**config.mk**
```make
export PLATFORM = asap7
export DESIGN_NAME = display_arbiter_flat
export DESIGN_NICKNAME = d
export VERILOG_FILES = /design/src/rtl/disp_pkg.sv /design/src/rtl/display_arbiter_if.sv /design/src/rtl/disp_tick_gen.sv /design/src/rtl/display_arbiter.sv /design/src/flat_wrapper.sv
export SDC_FILE = /design/constraint.sdc
export NUM_CORES = 1
export LEC_CHECK = 0
export ABC_CLOCK_PERIOD_IN_PS = 298
export BUFFER_PORTS_ARGS = -buffer_cell BUFx2_ASAP7_75t_R
export CORE_MARGIN = 2
export CORE_UTILIZATION = 40
export CORNER = BC
export CTS_CLUSTER_SIZE = 25
export DETAILED_ROUTE_END_ITERATION = 10
export GPL_TIMING_DRIVEN = 0
export HOLD_SLACK_MARGIN = 12.0
export PLACE_DENSITY = 0.59
export SLEW_MARGIN = 20
export SYNTH_ARGS = -nofsm -noshare
export SYNTH_HDL_FRONTEND = slang
export SYNTH_SLANG_ARGS = --single-unit
```
**constraint.sdc**
```tcl
# times in ps, capacitances in fF
create_clock -name clk -period 298 [get_ports clk]
set_input_delay 14.9 -clock clk [delete_from_list [all_inputs] [get_ports clk]]
set_output_delay 14.9 -clock clk [all_outputs]
set_load 10 [all_outputs]
```
**src/rtl/disp_pkg.sv**
```systemverilog
// Shared constants for the seven-segment display arbiter: display codes,
// the dark frame, the owner FSM states and the src encodings.
package disp_pkg;

    typedef enum logic [3:0] {
        CODE_DARK = 4'hA,
        CODE_P    = 4'hB,
        CODE_W    = 4'hC,
        CODE_I    = 4'hD,
        CODE_N    = 4'hE,
        CODE_A    = 4'hF
    } code_t;

    localparam logic [15:0] DARK_FRAME = {4{CODE_DARK}};

    typedef enum logic [1:0] {
        S_BASE  = 2'd0,
        S_ALERT = 2'd1,
        S_WIN   = 2'd2
    } state_t;

    localparam logic [1:0] SRC_BASE  = 2'd0;
    localparam logic [1:0] SRC_ALERT = 2'd1;
    localparam logic [1:0] SRC_WIN   = 2'd2;

endpackage

```
**src/rtl/display_arbiter_if.sv**
```systemverilog
// Frame sources and display-driver bus of the display arbiter; the arbiter
// takes the slave modport, the frame sources and driver side take master.
interface display_arbiter_if;

    logic [15:0] base_code;
    logic        alert_req;
    logic [15:0] alert_code;
    logic        alert_ack;
    logic        win_req;
    logic [15:0] win_code;
    logic        win_ack;
    logic        win_clr;
    logic [15:0] bcds;
    logic [1:0]  src;

    modport slave (
        input  base_code, alert_req, alert_code, win_req, win_code, win_clr,
        output alert_ack, win_ack, bcds, src
    );

    modport master (
        output base_code, alert_req, alert_code, win_req, win_code, win_clr,
        input  alert_ack, win_ack, bcds, src
    );

endinterface

```
**src/rtl/disp_tick_gen.sv**
```systemverilog
// Tick prescaler: one-cycle tick every TICK_DIV cycles, realigned by restart
// so the first tick lands exactly TICK_DIV cycles after the restart edge.
module disp_tick_gen #(
    parameter int TICK_DIV = 50000
) (
    input  logic clk,
    input  logic rst_n,
    input  logic restart,
    output logic tick
);

    localparam int W = (TICK_DIV > 1) ? $clog2(TICK_DIV) : 1;
    localparam logic [W-1:0] LAST = W'(TICK_DIV - 1);

    logic [W-1:0] cnt;

    // NOTE: sequential state uses non-blocking assignments so every flop
    // samples pre-edge values regardless of block ordering.
    always_ff @(posedge clk or negedge rst_n) begin
        if (!rst_n) begin
            cnt <= '0;
        end else if (restart || cnt == LAST) begin
            cnt <= '0;
        end else begin
            cnt <= cnt + 1'b1;
        end
    end

    assign tick = (cnt == LAST) && !restart;

endmodule

```
**src/rtl/display_arbiter.sv**
```systemverilog
// Fixed-priority owner of the 4-digit display: win banner > alert > base frame.
// Define DISP_BLINK_EN to blink the alert frame every BLINK_TICKS ticks.
module display_arbiter
    import disp_pkg::*;
#(
    parameter int TICK_DIV    = 50000,
    parameter int ALERT_TICKS = 1000,
    parameter int BLINK_TICKS = 250
) (
    input logic              clk,
    input logic              rst_n,
    display_arbiter_if.slave bus
);

    localparam int AW = $clog2(ALERT_TICKS + 1);

    state_t          state;
    logic [15:0]     bcds_q;
    logic [15:0]     alert_frame;
    logic [15:0]     win_frame;
    logic [1:0]      src_q;
    logic            alert_ack_q;
    logic            win_ack_q;
    logic [AW-1:0]   alert_cnt;
    logic            take_win;
    logic            take_alert;
    logic            tick;

`ifdef DISP_BLINK_EN
    localparam int BW = $clog2(BLINK_TICKS + 1);
    logic [BW-1:0]   blink_cnt;
    logic            blink_on;
`else
    logic            unused_blink_cfg;
    assign unused_blink_cfg = ^BLINK_TICKS;
`endif

    // A req still high in the ack cycle is the old request, not a new one.
    assign take_win   = (state != S_WIN) && bus.win_req;
    assign take_alert = (state != S_WIN) && !bus.win_req && bus.alert_req && !alert_ack_q;

    disp_tick_gen #(.TICK_DIV(TICK_DIV)) u_tick (
        .clk     (clk),
        .rst_n   (rst_n),
        .restart (take_alert),
        .tick    (tick)
    );

    always_ff @(posedge clk or negedge rst_n) begin
        if (!rst_n) begin
            state       <= S_BASE;
            bcds_q      <= DARK_FRAME;
            src_q       <= SRC_BASE;
            alert_ack_q <= 1'b0;
            win_ack_q   <= 1'b0;
            alert_frame <= DARK_FRAME;
            win_frame   <= DARK_FRAME;
            alert_cnt   <= '0;
`ifdef DISP_BLINK_EN
            blink_cnt   <= '0;
            blink_on    <= 1'b1;
`endif
        end else begin
            alert_ack_q <= 1'b0;
            win_ack_q   <= 1'b0;
            unique case (state)
                S_BASE, S_ALERT: begin
                    if (take_win) begin
                        state     <= S_WIN;
                        win_frame <= bus.win_code;
                        win_ack_q <= 1'b1;
                        bcds_q    <= bus.win_code;
                        src_q     <= SRC_WIN;
                        alert_cnt <= '0;
                    end else if (take_alert) begin
                        state       <= S_ALERT;
                        alert_frame <= bus.alert_code;
                        alert_ack_q <= 1'b1;
                        bcds_q      <= bus.alert_code;
                        src_q       <= SRC_ALERT;
                        alert_cnt   <= AW'(ALERT_TICKS);
`ifdef DISP_BLINK_EN
                        blink_cnt   <= BW'(BLINK_TICKS);
                        blink_on    <= 1'b1;
`endif
                    end else if (state == S_ALERT && tick) begin
                        alert_cnt <= alert_cnt - 1'b1;
                        if (alert_cnt == AW'(1)) begin
                            state  <= S_BASE;
                            bcds_q <= bus.base_code;
                            src_q  <= SRC_BASE;
                        end
`ifdef DISP_BLINK_EN
                        else if (blink_cnt == BW'(1)) begin
                            blink_on  <= !blink_on;
                            blink_cnt <= BW'(BLINK_TICKS);
                            bcds_q    <= blink_on ? DARK_FRAME : alert_frame;
                        end else begin
                            blink_cnt <= blink_cnt - 1'b1;
                        end
`endif
                    end else if (state == S_BASE) begin
                        bcds_q <= bus.base_code;
                    end
                end
                S_WIN: begin
                    // Clear beats a same-cycle win_req; that req is served from S_BASE.
                    if (bus.win_clr) begin
                        state  <= S_BASE;
                        bcds_q <= bus.base_code;
                        src_q  <= SRC_BASE;
                    end
                end
                default: begin
                    state <= S_BASE;
                    src_q <= SRC_BASE;
                end
            endcase
        end
    end

    assign bus.bcds      = bcds_q;
    assign bus.src       = src_q;
    assign bus.alert_ack = alert_ack_q;
    assign bus.win_ack   = win_ack_q;

endmodule

```
**src/flat_wrapper.sv**
```systemverilog
// flat-port wrapper written by rule: the top's interface ports become plain ports
module display_arbiter_flat import disp_pkg::*;
#(
    parameter int TICK_DIV    = 50000,
    parameter int ALERT_TICKS = 1000,
    parameter int BLINK_TICKS = 250
)
  (clk, rst_n, bus_base_code, bus_alert_req, bus_alert_code, bus_win_req, bus_win_code, bus_win_clr, bus_alert_ack, bus_win_ack, bus_bcds, bus_src);
  display_arbiter_if bus_i ();
  input logic clk;
  input logic rst_n;
  input wire logic [$bits(bus_i.base_code)-1:0] bus_base_code;
  input wire logic [$bits(bus_i.alert_req)-1:0] bus_alert_req;
  input wire logic [$bits(bus_i.alert_code)-1:0] bus_alert_code;
  input wire logic [$bits(bus_i.win_req)-1:0] bus_win_req;
  input wire logic [$bits(bus_i.win_code)-1:0] bus_win_code;
  input wire logic [$bits(bus_i.win_clr)-1:0] bus_win_clr;
  output wire logic [$bits(bus_i.alert_ack)-1:0] bus_alert_ack;
  output wire logic [$bits(bus_i.win_ack)-1:0] bus_win_ack;
  output wire logic [$bits(bus_i.bcds)-1:0] bus_bcds;
  output wire logic [$bits(bus_i.src)-1:0] bus_src;
  assign bus_i.base_code = bus_base_code;
  assign bus_i.alert_req = bus_alert_req;
  assign bus_i.alert_code = bus_alert_code;
  assign bus_i.win_req = bus_win_req;
  assign bus_i.win_code = bus_win_code;
  assign bus_i.win_clr = bus_win_clr;
  assign bus_alert_ack = bus_i.alert_ack;
  assign bus_win_ack = bus_i.win_ack;
  assign bus_bcds = bus_i.bcds;
  assign bus_src = bus_i.src;
  display_arbiter #(.TICK_DIV(TICK_DIV), .ALERT_TICKS(ALERT_TICKS), .BLINK_TICKS(BLINK_TICKS)) u_core (.clk(clk), .rst_n(rst_n), .bus(bus_i));
endmodule
```
**asap7_excerpts/config.mk**
```make
# From asap7/config.mk (excerpt)
# The design's config.mk overrides what is set with ?=.
export DONT_USE_CELLS          = *x1p*_ASAP7* *xp*_ASAP7*
export DONT_USE_CELLS          += SDF* ICG*
export PLACE_DENSITY ?= 0.60
export MIN_ROUTING_LAYER       ?= M2
export MIN_CLK_ROUTING_LAYER   ?= M4
export MAX_ROUTING_LAYER       ?= M7
```
**asap7_excerpts/tech.lef**
```lef
# From asap7/lef/asap7_tech_1x_201209.lef (excerpt)
LAYER M1
  TYPE ROUTING ;
  DIRECTION VERTICAL ;
  PITCH 0.036 ;
  WIDTH 0.018 ;
END M1
LAYER M2
  TYPE ROUTING ;
  DIRECTION HORIZONTAL ;
  WIDTH 0.018 ;
  PITCH 0.045 0.036 ;
END M2
LAYER M3
  TYPE ROUTING ;
  DIRECTION VERTICAL ;
  PITCH 0.036 ;
  WIDTH 0.018 ;
END M3
LAYER M4
  TYPE ROUTING ;
  DIRECTION HORIZONTAL ;
  PITCH 0.048 ;
  WIDTH 0.024 ;
END M4
LAYER M5
  TYPE ROUTING ;
  DIRECTION VERTICAL ;
  PITCH 0.048 ;
  WIDTH 0.024 ;
END M5
LAYER M6
  TYPE ROUTING ;
  DIRECTION HORIZONTAL ;
  PITCH 0.064 ;
  WIDTH 0.032 ;
END M6
LAYER M7
  TYPE ROUTING ;
  DIRECTION VERTICAL ;
  PITCH 0.064 ;
  WIDTH 0.032 ;
  TYPE ROUTING ;
  DIRECTION VERTICAL ;
END M7
# From asap7/lef/asap7sc7p5t_28_R_1x_220121a.lef (excerpt)
SITE asap7sc7p5t
  CLASS CORE ;
  SIZE 0.054 BY 0.270 ;
END asap7sc7p5t
```
**asap7_excerpts/setRC.tcl**
```tcl
# From asap7/setRC.tcl (excerpt)
# kohm/um and fF/um, for estimates until the routed wires are extracted.
set_layer_rc -layer M2 -resistance 4.62311E-02 -capacitance 1.84542E-01
set_layer_rc -layer M3 -resistance 3.63251E-02 -capacitance 1.53955E-01
set_layer_rc -layer M4 -resistance 2.03083E-02 -capacitance 1.89434E-01
set_layer_rc -layer M5 -resistance 1.93005E-02 -capacitance 1.71593E-01
set_layer_rc -layer M6 -resistance 1.18619E-02 -capacitance 1.76146E-01
set_layer_rc -layer M7 -resistance 1.25311E-02 -capacitance 1.47030E-01
set_wire_rc -signal -resistance 3.23151E-02 -capacitance 1.73323E-01
set_wire_rc -clock -resistance 5.13971E-02 -capacitance 1.44549E-01
```
**asap7_excerpts/cells.lib**
```liberty
/* An excerpt, not the whole library; the values are those that the flow read. Cells: for some kinds
   of gate, the type with the most total area after synthesis of run 1. It also covers part of the
   worst setup path after synthesis of run 1. Some of that path's arcs have their delay table, in
   full. Units and nominal conditions, the same in each file, are given once. Other cells,
   attributes and tables are omitted. */
/* asap7/lib/NLDM/asap7sc7p5t_AO_RVT_FF_nldm_211120.lib.gz */
library (asap7sc7p5t_AO_RVT_FF_nldm_211120) {
  delay_model : table_lookup;
  capacitive_load_unit (1,ff);
  leakage_power_unit : "1pW";
  time_unit : "1ps";
  voltage_unit : "1V";
  nom_temperature : 0;
  nom_voltage : 0.77;
  operating_conditions (PVT_0P77V_0C) {
    process : 1;
    temperature : 0;
    voltage : 0.77;
  }
  cell (AO32x1_ASAP7_75t_R) {
    area : 0.11664;
    leakage_power () {
      value : 81.0493;
    }
    pin (Y) {
      direction : output;
      function : "(A1 * A2 * A3) + (B1 * B2)";
      max_capacitance : 46.08;
    }
    pin (A1) {
      direction : input;
      capacitance : 0.555933;
    }
    pin (A2) {
      direction : input;
      capacitance : 0.469737;
    }
    pin (A3) {
      direction : input;
      capacitance : 0.517448;
    }
    pin (B1) {
      direction : input;
      capacitance : 0.485909;
    }
    pin (B2) {
      direction : input;
      capacitance : 0.443089;
    }
  }
}
/* asap7/lib/NLDM/asap7sc7p5t_SIMPLE_RVT_FF_nldm_211120.lib.gz */
library (asap7sc7p5t_SIMPLE_RVT_FF_nldm_250407) {
  lu_table_template (delay_template_7x7) {
    variable_1 : input_net_transition;
    variable_2 : total_output_net_capacitance;
  }
  cell (AND2x2_ASAP7_75t_R) {
    area : 0.08748;
    cell_leakage_power : 91.3895;
    leakage_power () {
      value : 91.3895;
    }
    pin (Y) {
      direction : output;
      function : "(A * B)";
      max_capacitance : 92.16;
      timing () {
        related_pin : "B";
        timing_sense : positive_unate;
        timing_type : combinational;
        cell_rise (delay_template_7x7) {
          index_1 ("5, 10, 20, 40, 80, 160, 320");
          index_2 ("1.44, 2.88, 5.76, 11.52, 23.04, 46.08, 92.16");
          values ( \
            "14.5526, 17.064, 21.3821, 29.3052, 44.6323, 75.0805, 135.871", \
            "16.0074, 18.5079, 22.8394, 30.7643, 46.0984, 76.553, 137.348", \
            "18.674, 21.1732, 25.5252, 33.439, 48.7714, 79.2408, 140.036", \
            "22.2, 24.7497, 29.1523, 37.1895, 52.5519, 83.0027, 143.811", \
            "26.787, 29.3834, 33.8191, 41.8233, 57.2419, 87.7866, 148.593", \
            "32.2677, 35.0826, 39.6322, 47.6557, 62.9111, 93.4601, 154.605", \
            "38.3376, 41.5458, 46.4652, 54.6509, 69.957, 100.328, 161.188" \
          );
        }
      }
    }
    pin (A) {
      direction : input;
      capacitance : 0.565527;
    }
    pin (B) {
      direction : input;
      capacitance : 0.577011;
    }
  }
  cell (NAND2x1_ASAP7_75t_R) {
    area : 0.08748;
    cell_leakage_power : 73.0228;
    leakage_power () {
      value : 73.0228;
    }
    pin (Y) {
      direction : output;
      function : "(!A) + (!B)";
      max_capacitance : 46.08;
    }
    pin (A) {
      direction : input;
      capacitance : 1.07898;
    }
    pin (B) {
      direction : input;
      capacitance : 1.08055;
    }
  }
  cell (OR3x1_ASAP7_75t_R) {
    area : 0.08748;
    cell_leakage_power : 72.8067;
    leakage_power () {
      value : 72.8067;
    }
    pin (Y) {
      direction : output;
      function : "(A) + (B) + (C)";
      max_capacitance : 46.08;
    }
    pin (A) {
      direction : input;
      capacitance : 0.653695;
    }
    pin (B) {
      direction : input;
      capacitance : 0.613187;
    }
    pin (C) {
      direction : input;
      capacitance : 0.646268;
    }
  }
  cell (OR5x1_ASAP7_75t_R) {
    area : 0.11664;
    pin (Y) {
      direction : output;
      function : "(A) + (B) + (C) + (D) + (E)";
      max_capacitance : 46.08;
      timing () {
        related_pin : "D";
        timing_sense : positive_unate;
        timing_type : combinational;
        cell_fall (delay_template_7x7) {
          index_1 ("5, 10, 20, 40, 80, 160, 320");
          index_2 ("0.72, 1.44, 2.88, 5.76, 11.52, 23.04, 46.08");
          values ( \
            "31.0154, 34.1902, 39.3472, 47.8413, 62.5728, 89.858, 143.277", \
            "31.9488, 35.1254, 40.2692, 48.7728, 63.4906, 90.7866, 144.206", \
            "33.6021, 36.7786, 41.9195, 50.4247, 65.15, 92.4509, 145.871", \
            "36.3921, 39.5975, 44.7668, 53.2798, 68.0244, 95.3381, 148.739", \
            "40.2084, 43.5131, 48.8743, 57.6098, 72.5667, 99.9795, 153.383", \
            "46.3699, 49.8347, 55.3851, 64.3203, 79.5006, 107.21, 160.851", \
            "57.3596, 61.1592, 67.1435, 76.5934, 92.1576, 120.086, 173.673" \
          );
        }
      }
    }
    pin (A) {
      direction : input;
      capacitance : 0.56734;
    }
    pin (B) {
      direction : input;
      capacitance : 0.522478;
    }
    pin (C) {
      direction : input;
      capacitance : 0.520474;
    }
    pin (D) {
      direction : input;
      capacitance : 0.52088;
    }
    pin (E) {
      direction : input;
      capacitance : 0.561649;
    }
  }
}
/* asap7/lib/NLDM/asap7sc7p5t_SEQ_RVT_FF_nldm_220123.lib */
library (asap7sc7p5t_SEQ_RVT_FF_nldm_220123) {
  cell (DFFASRHQNx1_ASAP7_75t_R) {
    area : 0.37908;
    leakage_power () {
      value : 190.671;
    }
    pin (QN) {
      direction : output;
      function : "IQN";
      max_capacitance : 46.08;
    }
    pin (CLK) {
      direction : input;
      capacitance : 0.503152;
    }
    pin (D) {
      direction : input;
      capacitance : 0.623429;
    }
    pin (RESETN) {
      direction : input;
      capacitance : 0.802909;
    }
    pin (SETN) {
      direction : input;
      capacitance : 1.16446;
    }
    ff (IQN,IQNN) {
      clear : "!SETN";
      clocked_on : "CLK";
      next_state : "!D";
      preset : "!RESETN";
    }
  }
}
```
The excerpt's cells in the synthesized netlist of run 1.
Cells by type: DFFASRHQNx1 (number 46, total area 17.438 um^2); OR3x1 (number 38, total area 3.324 um^2); AND2x2 (number 26, total area 2.274 um^2); AO32x1 (number 18, total area 2.100 um^2); NAND2x1 (number 20, total area 1.750 um^2); OR5x1 (number 6, total area 0.700 um^2); types not in the excerpt (22) (number 151, total area 12.947 um^2); total (number 305, total area 40.532 um^2).

Slew, load and delay along the worst setup path after synthesis of run 1. Ideal clock, no wire load.

Kind: register to register. Launch clock arrival: 0.0 ps.

Arc by arc: DFFASRHQNx1 (timing arc CLK->QN, edge in and out rise->fall, input transition 0.0 ps, load 3.99 fF, arc delay 48.9 ps); OR5x1 (timing arc E->Y, edge in and out fall->fall, input transition 32.1 ps, load 4.05 fF, arc delay 47.0 ps); OR5x1 (timing arc D->Y, edge in and out fall->fall, input transition 28.4 ps, load 4.09 fF, arc delay 46.7 ps); OR5x1 (timing arc E->Y, edge in and out fall->fall, input transition 28.6 ps, load 1.71 fF, arc delay 39.0 ps); XOR2x2 (timing arc B->Y, edge in and out fall->rise, input transition 16.8 ps, load 0.58 fF, arc delay 25.8 ps); AND2x2 (timing arc B->Y, edge in and out rise->rise, input transition 6.5 ps, load 0.62 fF, arc delay 13.6 ps).

Data arrival time: 221.0 ps. Data required time: 283.4 ps. Slack: 62.3 ps.

==> results of run 1 <==
-- final timing paths --
check | from | endpoint | cells past startpoint
hold reg to reg | u_core.alert_cnt[9]$_DFFE_PN0P_ | u_core.alert_cnt[9]$_DFFE_PN0P_ | 1
min in group asynchronous | rst_n | u_core.bus.bcds[2]$_DFFE_PN0P_ | 3
max in group asynchronous | rst_n | u_core.bus.bcds[11]$_DFFE_PN1P_ | 3
setup / recovery | u_core.u_tick.cnt[0]$_DFF_PN0_ | u_core.bus.bcds[1]$_DFFE_PN1P_ | 7
hold / removal | bus_alert_code[2] | u_core.bus.bcds[2]$_DFFE_PN0P_ | 4
setup reg to reg | u_core.u_tick.cnt[0]$_DFF_PN0_ | u_core.bus.bcds[1]$_DFFE_PN1P_ | 7
-- flip-flops by register name (all words and copies together) (netlist names) --
signal,count
u_core.bus.src,2
u_core.bus.bcds,16
u_core.alert_cnt,10
u_core.bus.win_ack,1
u_core.u_tick.cnt,16
u_core.bus.alert_ack,1
-- cells in the final DEF (no fill, tap or decap) --
cell	n
TIEHIx1	46
OR4x1	8
OA21x2	17
AND3x1	23
AND5x1	1
BUFx3	2
AO32x1	18
AO211x2	1
NAND2x1	20
AND2x2	26
AO221x1	1
OR5x1	6
XOR2x2	2
BUFx2	130
AOI22x1	5
INVx4	1
NOR2x1	3
AO21x1	15
OR3x2	1
OAI21x1	7
BUFx6f	1
BUFx8	1
OA211x2	3
NAND3x1	2
AO21x2	1
INVx1	37
BUFx12	1
OR2x2	5
AND4x1	2
DFFASRHQNx1	46
OR3x1	38
-- power groups by stage --
stage	combinational [uW]	clock [uW]	sequential, uW
after floorplan	365	0	330
after global placement	439	0	337
after detailed placement	442	0	338
after CTS	452	145	332
after global routing	476	152	337
final	457	143	332
-- stage by stage --
step           hold WS, ps  setup slack (ps)  util [%]  cell area, um2  total power (uW)
2_1_floorplan       -10.89             62.32         -           42.50             695.1
3_3_place_gp         34.57             45.38     51.26           49.78             776.9
3_5_place_dp         34.16             45.10     51.26           49.78             779.8
4_1_cts              12.26             37.46     54.10           52.53             928.6
5_1_grt              12.04             16.99     55.23           53.63             964.7
6_report             13.78             26.28     55.23           53.63             931.5
-- layer usage --
layer,share of wire [%],wire length (um),vias up,track usage (%)
M7,0.37,4,-,0.2334
M4,9.3,100,44,2.223
M2,41,441,1932,15.27
M1,-,-,1362,-
M3,44,478,215,11.63
M5,5.2,56,2,1.968
M6,0,0,2,0
-- cell type report --
cell class,instances,area (um2)
Buffer,16,1.268
Fill cell,576,43.48
Timing Repair Buffer,112,8.165
Sequential cell,46,17.44
Multi-Input combinational cell,205,20.16
Inverter,37,1.618
Tap cell,72,2.100
Clock buffer,7,0.7727
Clock inverter,1,0.08748
Tie cell,46,2.012
-- kinds of logic after synthesis --
logic type / after synthesis / synth area share (%)
DFF: 46 / 43.02
xor gates and xnor gates: 2 / 0.7914
other: 1 / 0.1079
buffers and inverters: 53 / 7.122
AOI/OAI and AO/OA: 68 / 18.56
and+or+nand+nor: 135 / 30.40
-- worst register-to-register path: stages (launching register included) --
cell	delay, ps
DFFASRHQNx1	63
OR4x1	41
OR5x1	40
OR4x1	32
NAND2x1	24
BUFx3	26
AO32x1	21
BUFx2	13
==> reports/qor.csv, run 1 <==
metric,value,unit
Slew HR,45.18,%
routed vias,3557,
Worst EP required,328,ps
Synth area leader,DFFASRHQNx1,
worst-case clock skew,4.924,ps
Worst-Skew Late Latency,42,ps
die height,14.07,um
top cell type's share of synthesized area,43.02,%
max cap viols,0,
most frequent CP cell,OR4x1,
worst-path fanout max,10,
hold buffers post-CTS,26,
overall routing resource usage,6.364,%
Sw Pwr,395.9,uW
Reg2Reg Setup Slack,26,ps
final setup vio count,0,
first-pass GRT wire length,1.642,mm
IO Count,73,
fin. max-slew vios,0,
dpl cells,493,
Power Density,17370,mW/mm2
Fin. Hold Viols,0,
vias in the first global route,3177,
share of cells above drive strength 1,40.85,%
starting density of the core,41.74,%
unrepaired setup endpoints after global routing,false,
TritonCTS clock tree,built,
Nets,522,
actual slew at the worst max-slew pin,175.4,ps
Arrival @ worst endpoint,302,ps
maximum clock insertion buffer count,2,
Startpoint Class,flip-flop,
H-tree depth,2,
Die X,14.07,um
DRT iter0 DRCs,111,
internal power,535.6,uW
Post-synth top cells,"DFFASRHQNx1 (46), OR3x1 (38), INVx1 (37), AND2x2 (26), AND3x1 (23)",
Final period util,91.18,%
post-route ant nets,0,
Worst Setup End Kind,flip-flop,
most common cell in the synthesized netlist,DFFASRHQNx1,
port bufs,71,
mean post-synth cell area,0.1329,um2
leakage,0.02699,uW
combinational fraction of design power,49.0,%
Critical Path Slowest Stage Cell,DFFASRHQNx1,
Die Area,197.9,um2
worst vdd ir,5564,uV
Root Driver,BUFx2,
CTS Buf Count,5,
CP Cell Sequence,"OR4x1, OR5x1, OR4x1, NAND2x1, BUFx3, AO32x1, BUFx2",
area grow syn2layout,32.30,%
CP Class,flip-flop to flip-flop,
share of power burned in registers,35.6,%
"Seq/Total Area, Yosys",43.02,%
Mapped Area,40.53,um2
CP peak stage delay,63,ps
top post-synthesis cells by area,"DFFASRHQNx1 (43%), OR3x1 (8.2%), AND2x2 (5.6%)",
Synth warnings,1,
Pre-antenna DRT Iters,4,
net switching fraction of the power,42.50,%
predominant post-synthesis flop cell,DFFASRHQNx1,
clock sinks,46,
largest net degree at the start of global routing,47,
Antenna Cells,0,
post-CTS setup buffers,0,
DR WL/cell,1.994,um
# resized after CTS,0,
Row Count,36,
DRC viols,0,
critical path's top delay family,simple AND/OR/NAND/NOR gates,
grt total ovfl,0,
Syn Inst Count,305,
status,completed,
hold crit path type,input port to flip-flop,
Core Area,97.10,um2
clock period minus worst slack,271.7,ps
"Buf+Inv Stages, Crit Path",2,
DP Wirelength,787,um
clock group share of total power,15.3,%
"Async S/R FF share, synth",100.0,%
Post-Layout Cell Count,542,
clock-pin slew on the worst setup and hold paths,33,ps
setup TNS,0,ps
Max Freq,3.680,GHz
Placer Congestion,0.5473,
routed vias/inst,6.563,
#FFs+latches synth,46,
Synth cell types,28,
final WL,1.081,mm
Note: power is estimated with default switching activity, not from simulation.
==> run 2, diff against run 1 <==
--- a/config.mk
+++ b/config.mk
@@ -7,14 +7,15 @@
 export LEC_CHECK = 0
 export ABC_CLOCK_PERIOD_IN_PS = 298
 export BUFFER_PORTS_ARGS = -buffer_cell BUFx2_ASAP7_75t_R
-export CORE_MARGIN = 2
+export CELL_PAD_IN_SITES_DETAIL_PLACEMENT = 0
+export CELL_PAD_IN_SITES_GLOBAL_PLACEMENT = 1
 export CORE_UTILIZATION = 40
 export CORNER = BC
 export CTS_CLUSTER_SIZE = 25
 export DETAILED_ROUTE_END_ITERATION = 10
 export GPL_TIMING_DRIVEN = 0
 export HOLD_SLACK_MARGIN = 12.0
-export PLACE_DENSITY = 0.59
+export PLACE_DENSITY = 0.73
 export SLEW_MARGIN = 20
 export SYNTH_ARGS = -nofsm -noshare
 export SYNTH_HDL_FRONTEND = slang
==> run 2 against run 1 <==
Compared with the run above:
- via count is 2.7% lower
- critical endpoint is now u_core.alert_cnt[3]$_DFFE_PN0P_
- critical path depth down 2
- final cell count shrank 2.8%
- clock skew is 0.16 ps lower
- total power shrank 0.98%
- flip-flop and latch count unchanged
- first-iteration DRC count shrank 32%
- sequential share of layout area increased by 0.65 points
- register-to-register slack better by 12 ps
- wire length decreased by 8.3%
- worst hold slack better by 0.63 ps
- largest power group unchanged
- worst setup slack better by 12 ps
==> reports/qor.csv, run 2 (synthesized netlist as in run 1, its figures left out) <==
metric,value,unit,change
status,completed,,
fin. max-slew vios,0,,unchanged
vias in the first global route,3347,,+5.4%
Crit Reg-Reg Endpoint,u_core.alert_cnt[3]$_DFFE_PN0P_,,
maximum clock insertion buffer count,2,,unchanged
worst-path fanout max,10,,unchanged
Core Area,97.10,um2,unchanged
CP Class,flip-flop to flip-flop,,
routed vias,3461,,-2.7%
multi-input logic area,20.16,um2,unchanged
setup TNS,0,ps,unchanged
hold crit path type,input port to flip-flop,,
Pre-antenna DRT Iters,3,,-1
Fin. Hold Viols,0,,unchanged
area grow syn2layout,29.71,%,
clock-pin slew on the worst setup and hold paths,30,ps,-3 ps
"commonest non-fill, non-tap cells in the layout","BUFx2 (116), DFFASRHQNx1 (46), TIEHIx1 (46)",,
Worst-Skew Late Latency,41,ps,about the same
max cap viols,0,,unchanged
Worst EP required,324,ps,-4 ps
Worst Setup End Kind,flip-flop,,
Max Freq,3.848,GHz,+4.6%
leakage,0.02640,uW,-2.2%
IO Count,73,,unchanged
worst-case clock skew,4.767,ps,-0.1578 ps
die height,12.07,um,-14%
Slew HR,48.27,%,+3.1 points
final setup vio count,0,,unchanged
clock period minus worst slack,259.9,ps,-11.86 ps
Root Driver,BUFx2,,
Antenna Cells,0,,unchanged
starting density of the core,41.74,%,unchanged
DRT iter0 DRCs,76,,-32%
Die X,12.07,um,-14%
Startpoint Class,flip-flop,,
Row Count,36,,unchanged
Arrival @ worst endpoint,286,ps,-16 ps
largest net degree at the start of global routing,47,,unchanged
final WL,991,um,-8.3%
routed vias/inst,6.567,,about the same
Reg2Reg Setup Slack,38,ps,+12 ps
DP Wirelength,726.1,um,-7.7%
layout filler cell count,598,,+3.8%
R2R Path Start,u_core.u_tick.cnt[0]$_DFF_PN0_,,
DR WL/cell,1.880,um,-5.7%
unrepaired setup endpoints after global routing,false,,
H-tree depth,2,,unchanged
first-pass GRT wire length,1.619,mm,-1.4%
Nets,508,,-2.7%
CTS Buf Count,5,,unchanged
clock sinks,46,,unchanged
Tot Pwr,922.4,uW,-0.98%
Final period util,87.20,%,-4.0 points
post-route ant nets,0,,unchanged
worst vdd ir,4466,uV,-20%
TritonCTS clock tree,built,,
DRC viols,0,,unchanged
Min-Delay Endpoint,u_core.bus.bcds[1]$_DFFE_PN1P_,,
port bufs,71,,unchanged
Seq. cell area,17.44,um2,unchanged
overall routing resource usage,8.424,%,+2.1 points
hold path startpoint,bus_win_code[1],,
R2R depth,5,,-2
actual slew at the worst max-slew pin,165.5,ps,-9.892 ps
Hold Path Depth,4,,unchanged
Power Density,17540,mW/mm2,+0.99%
grt total ovfl,0,,unchanged
Die Area,145.6,um2,-26%
Placer Congestion,0.5062,,-7.5%
"commonest non-fill, non-tap cell in the layout",BUFx2,,
share of cells above drive strength 1,38.90,%,-1.9 points
## run 2: changes by cell type in the layout (fill, tap and decap cells not counted)
cell and delta:
BUFx2 -14, BUFx12 +1, BUFx8 -1, INVx4 -1
## run 2: final cells by class
| class | count | area share (%) |
|---|---|---|
| Buffer | 16 | 2.413 |
| Clock buffer | 7 | 1.581 |
| Inverter | 37 | 3.078 |
| Multi-Input combinational cell | 205 | 38.35 |
| Sequential cell | 46 | 33.17 |
| Tap cell | 72 | 3.993 |
| Tie cell | 46 | 3.827 |
| Timing Repair Buffer | 98 | 13.59 |
## run 2: worst max-delay path by stage
stage / start / endpoint / slack, ps / depth (start not counted)
after global routing: u_core.u_tick.cnt[0]$_DFF_PN0_ / u_core.bus.bcds[5]$_DFFE_PN1P_ / 32 / 6
after floorplan: u_core.u_tick.cnt[1]$_DFF_PN0_ / u_core.u_tick.cnt[15]$_DFF_PN0_ / 62 / 5
final: u_core.u_tick.cnt[0]$_DFF_PN0_ / u_core.alert_cnt[3]$_DFFE_PN0P_ / 38 / 5
after detailed placement: u_core.u_tick.cnt[0]$_DFF_PN0_ / u_core.bus.bcds[3]$_DFFE_PN1P_ / 48 / 6
after global placement: u_core.u_tick.cnt[0]$_DFF_PN0_ / u_core.alert_cnt[2]$_DFFE_PN0P_ / 50 / 5
after CTS: u_core.u_tick.cnt[0]$_DFF_PN0_ / u_core.alert_cnt[3]$_DFFE_PN0P_ / 42 / 5
## run 2: repair_timing
| item | CTS | global route |
|---|---|---|
| resized for setup | 0 | 0 |
| hold buffers | 26 | 1 |
| endpoints found under the setup margin | 0 | 0 |
| setup buffers | 0 | 0 |
| endpoints found under the hold margin | 61 | 2 |
## run 2: layer usage
metal	up-vias	share of wire, %	global-route usage, %	wire length [um]
M7	-	0	0	0
M2	1882	41	20.83	403
M5	0	4.1	2.525	41
M4	39	8.5	1.819	84
M1	1333	-	-	-
M3	207	47	16.13	461
M6	0	0	0	0
## run 2: worst max-delay path, cell delays in order (launching register included)
cell and delay, ps:
DFFASRHQNx1 61, OR4x1 40, OR5x1 38, OR5x1 38, NAND2x1 38, AO32x1 27
## run 2: power by group
group	leakage [uW]	switching, uW	internal (uW)
Combinational	0.0206	255	195
Sequential	0.00510	59.4	272
Clock	0.000674	72.3	68.3
## run 2: through the flow
stage               utilization, %  hold slack, ps  instance area [um2]  setup slack, ps  std cells
finish                       54.14           14.41                52.58            38.14        527
global route                 54.14           12.89                52.58            31.84        527
CTS                          54.07           13.96                52.50            41.60        526
detailed placement           51.26           34.31                49.78            48.50        493
global placement             51.26           34.21                49.78            49.76        493
floorplan                        -          -10.89                42.50            62.32        350
==> run 3, diff against run 2 <==
--- a/config.mk
+++ b/config.mk
@@ -5,7 +5,7 @@
 export SDC_FILE = /design/constraint.sdc
 export NUM_CORES = 1
 export LEC_CHECK = 0
-export ABC_CLOCK_PERIOD_IN_PS = 298
+export ABC_CLOCK_PERIOD_IN_PS = 340
 export BUFFER_PORTS_ARGS = -buffer_cell BUFx2_ASAP7_75t_R
 export CELL_PAD_IN_SITES_DETAIL_PLACEMENT = 0
 export CELL_PAD_IN_SITES_GLOBAL_PLACEMENT = 1
==> constraint.sdc (replaced) <==
# times in ps, capacitances in fF
create_clock -name clk -period 340 [get_ports clk]
set_input_delay 17 -clock clk [delete_from_list [all_inputs] [get_ports clk]]
set_output_delay 17 -clock clk [all_outputs]
set_load 10 [all_outputs]
==> run 3 against run 2 <==
Compared with the run above:
- maximum frequency up 0.39%
- via count fell by 1.6%
- clock skew down 0.077 ps
- worst hold slack gained 0.32 ps
- first-iteration DRC count is 7.9% higher
- clock power fell by 13%
- critical endpoint unchanged
- highest routed layer unchanged
==> reports/qor.csv, run 3 (synthesized netlist as in run 1, its figures left out) <==
metric,value,unit,change
worst-path fanout max,10,,unchanged
post-route ant nets,0,,unchanged
Hold Path Depth,4,,unchanged
Startpoint Class,flip-flop,,
grt total ovfl,0,,unchanged
Min Hold Slack,14.73,ps,+0.3225 ps
DR WL/cell,1.882,um,about the same
final setup vio count,0,,unchanged
clock period minus worst slack,258.8,ps,-1.018 ps
"commonest non-fill, non-tap cells in the layout","BUFx2 (113), DFFASRHQNx1 (46), TIEHIx1 (46)",,
Max Freq,3.863,GHz,+0.39%
Worst-Skew Late Latency,41,ps,about the same
clock group share of total power,15.3,%,about the same
Placer Congestion,0.5062,,unchanged
largest net degree at the start of global routing,47,,unchanged
dpl cells,493,,unchanged
net switching fraction of the power,41.92,%,about the same
share of power burned in registers,36.0,%,about the same
final WL,986,um,-0.50%
Die X,12.07,um,unchanged
Power Density,15410,mW/mm2,-12%
worst-case clock skew,4.689,ps,-0.07723 ps
Final period util,76.13,%,-11 points
Nets,505,,-0.59%
unrepaired setup endpoints after global routing,false,,
Root Driver,BUFx2,,
share of cells above drive strength 1,38.50,%,-0.41 points
overall routing resource usage,8.414,%,-0.0095 points
DRT iter0 DRCs,82,,+7.9%
R2R depth,5,,unchanged
vias in the first global route,3323,,-0.72%
starting density of the core,41.74,%,unchanged
Worst Setup End Kind,flip-flop,,
first-pass GRT wire length,1.614,mm,-0.31%
H-tree depth,2,,unchanged
routed vias,3406,,-1.6%
Antenna Cells,0,,unchanged
setup TNS,0,ps,unchanged
combinational fraction of design power,48.7,%,about the same
Pre-antenna DRT Iters,3,,unchanged
multi-input logic area,20.16,um2,unchanged
clock-pin slew on the worst setup and hold paths,30,ps,about the same
area grow syn2layout,29.17,%,
M2 Track Usage GR,20.68,%,-0.15 points
worst vdd ir,3910,uV,-12%
Die Area,145.6,um2,unchanged
internal power,468.5,uW,-13%
Arrival @ worst endpoint,285,ps,about the same
fin. max-slew vios,0,,unchanged
hold crit path type,input port to flip-flop,,
clock sinks,46,,unchanged
die height,12.07,um,unchanged
layout filler cell count,604,,+1.0%
M3 routed WL,460,um,-0.22%
routed vias/inst,6.500,,-1.0%
post-CTS setup buffers,0,,unchanged
DRT M2 WL,401,um,-0.50%
Post-Layout Cell Count,524,,-0.57%
"commonest non-fill, non-tap cell in the layout",BUFx2,,
Seq. cell area,17.44,um2,unchanged
status,completed,,
actual slew at the worst max-slew pin,165.7,ps,+0.1235 ps
IO Count,73,,unchanged
leakage,0.02627,uW,-0.49%
Worst EP required,366,ps,+42 ps
GR peak layer,M2,,
Sw Pwr,338.1,uW,-13%
Row Count,36,,unchanged
Fin. Hold Viols,0,,unchanged
max cap viols,0,,unchanged
CP Class,flip-flop to flip-flop,,
Core Area,97.10,um2,unchanged
maximum clock insertion buffer count,2,,unchanged
CTS Buf Count,5,,unchanged
Tot Pwr,806.7,uW,-13%
M4 Use GR,1.819,%,unchanged
DRC viols,0,,unchanged
port bufs,71,,unchanged
Slew HR,48.23,%,about the same
TritonCTS clock tree,built,,
M4 wire length,84,um,unchanged
DP Wirelength,726.1,um,unchanged
Global Route M3 Usage,16.25,%,+0.12 points
[run 3: power by group through the flow]
stage,clock network [uW],registers (uW),logic [uW]
5_1_grt,131,295,411
6_report,123,290,393
4_1_cts,126,291,394
2_1_floorplan,0,290,320
3_5_place_dp,0,296,386
3_3_place_gp,0,295,384
[run 3: critical path, stage by stage (launching register included)]
cell and delay [ps]:
DFFASRHQNx1 61, OR4x1 40, OR5x1 38, OR5x1 38, NAND2x1 38, AO32x1 27
[run 3: path summary, 6_finish.rpt]
path | from | end | slack [ps]
max | u_core.u_tick.cnt[0]$_DFF_PN0_ | u_core.alert_cnt[3]$_DFFE_PN0P_ | 81
min | bus_alert_req | u_core.bus.alert_ack$_DFF_PN0_ | 15
min reg2reg | u_core.alert_cnt[9]$_DFFE_PN0P_ | u_core.alert_cnt[9]$_DFFE_PN0P_ | 46
max in group asynchronous | rst_n | u_core.bus.bcds[11]$_DFFE_PN1P_ | 246
min in group asynchronous | rst_n | u_core.u_tick.cnt[4]$_DFF_PN0_ | 23
max reg2reg | u_core.u_tick.cnt[0]$_DFF_PN0_ | u_core.alert_cnt[3]$_DFFE_PN0P_ | 81
[run 3: layout make-up]
type	instances	area share (%)
flip-flops and latches	46	33.31
well taps	72	4.010
plain buffers	16	2.423
clock buffers	7	1.587
inverters	37	3.091
tie cells	46	3.843
multi-input cells	205	38.51
repair buffers	95	13.23
[run 3: metal layers]
| metal | vias to the layer above | part of all wire (%) |
|---|---|---|
| M5 | 0 | 4.0 |
| M3 | 195 | 47 |
| M6 | 0 | 0 |
| M7 | - | 0 |
| M1 | 1327 | - |
| M4 | 39 | 8.5 |
| M2 | 1845 | 41 |
[run 3: what timing repair did]
action / CTS / global route
resized for setup: 0 / 0
hold buffers: 23 / 1
endpoints found under the hold margin: 56 / 1
[run 3: through the flow]
step | setup slack, ps | cell area [um2] | util, %
2_1_floorplan | 104.3 | 42.50 | -
3_3_place_gp | 91.76 | 49.78 | 51.26
3_5_place_dp | 90.50 | 49.78 | 51.26
4_1_cts | 83.60 | 52.28 | 53.84
5_1_grt | 73.84 | 52.36 | 53.92
6_report | 81.16 | 52.36 | 53.92
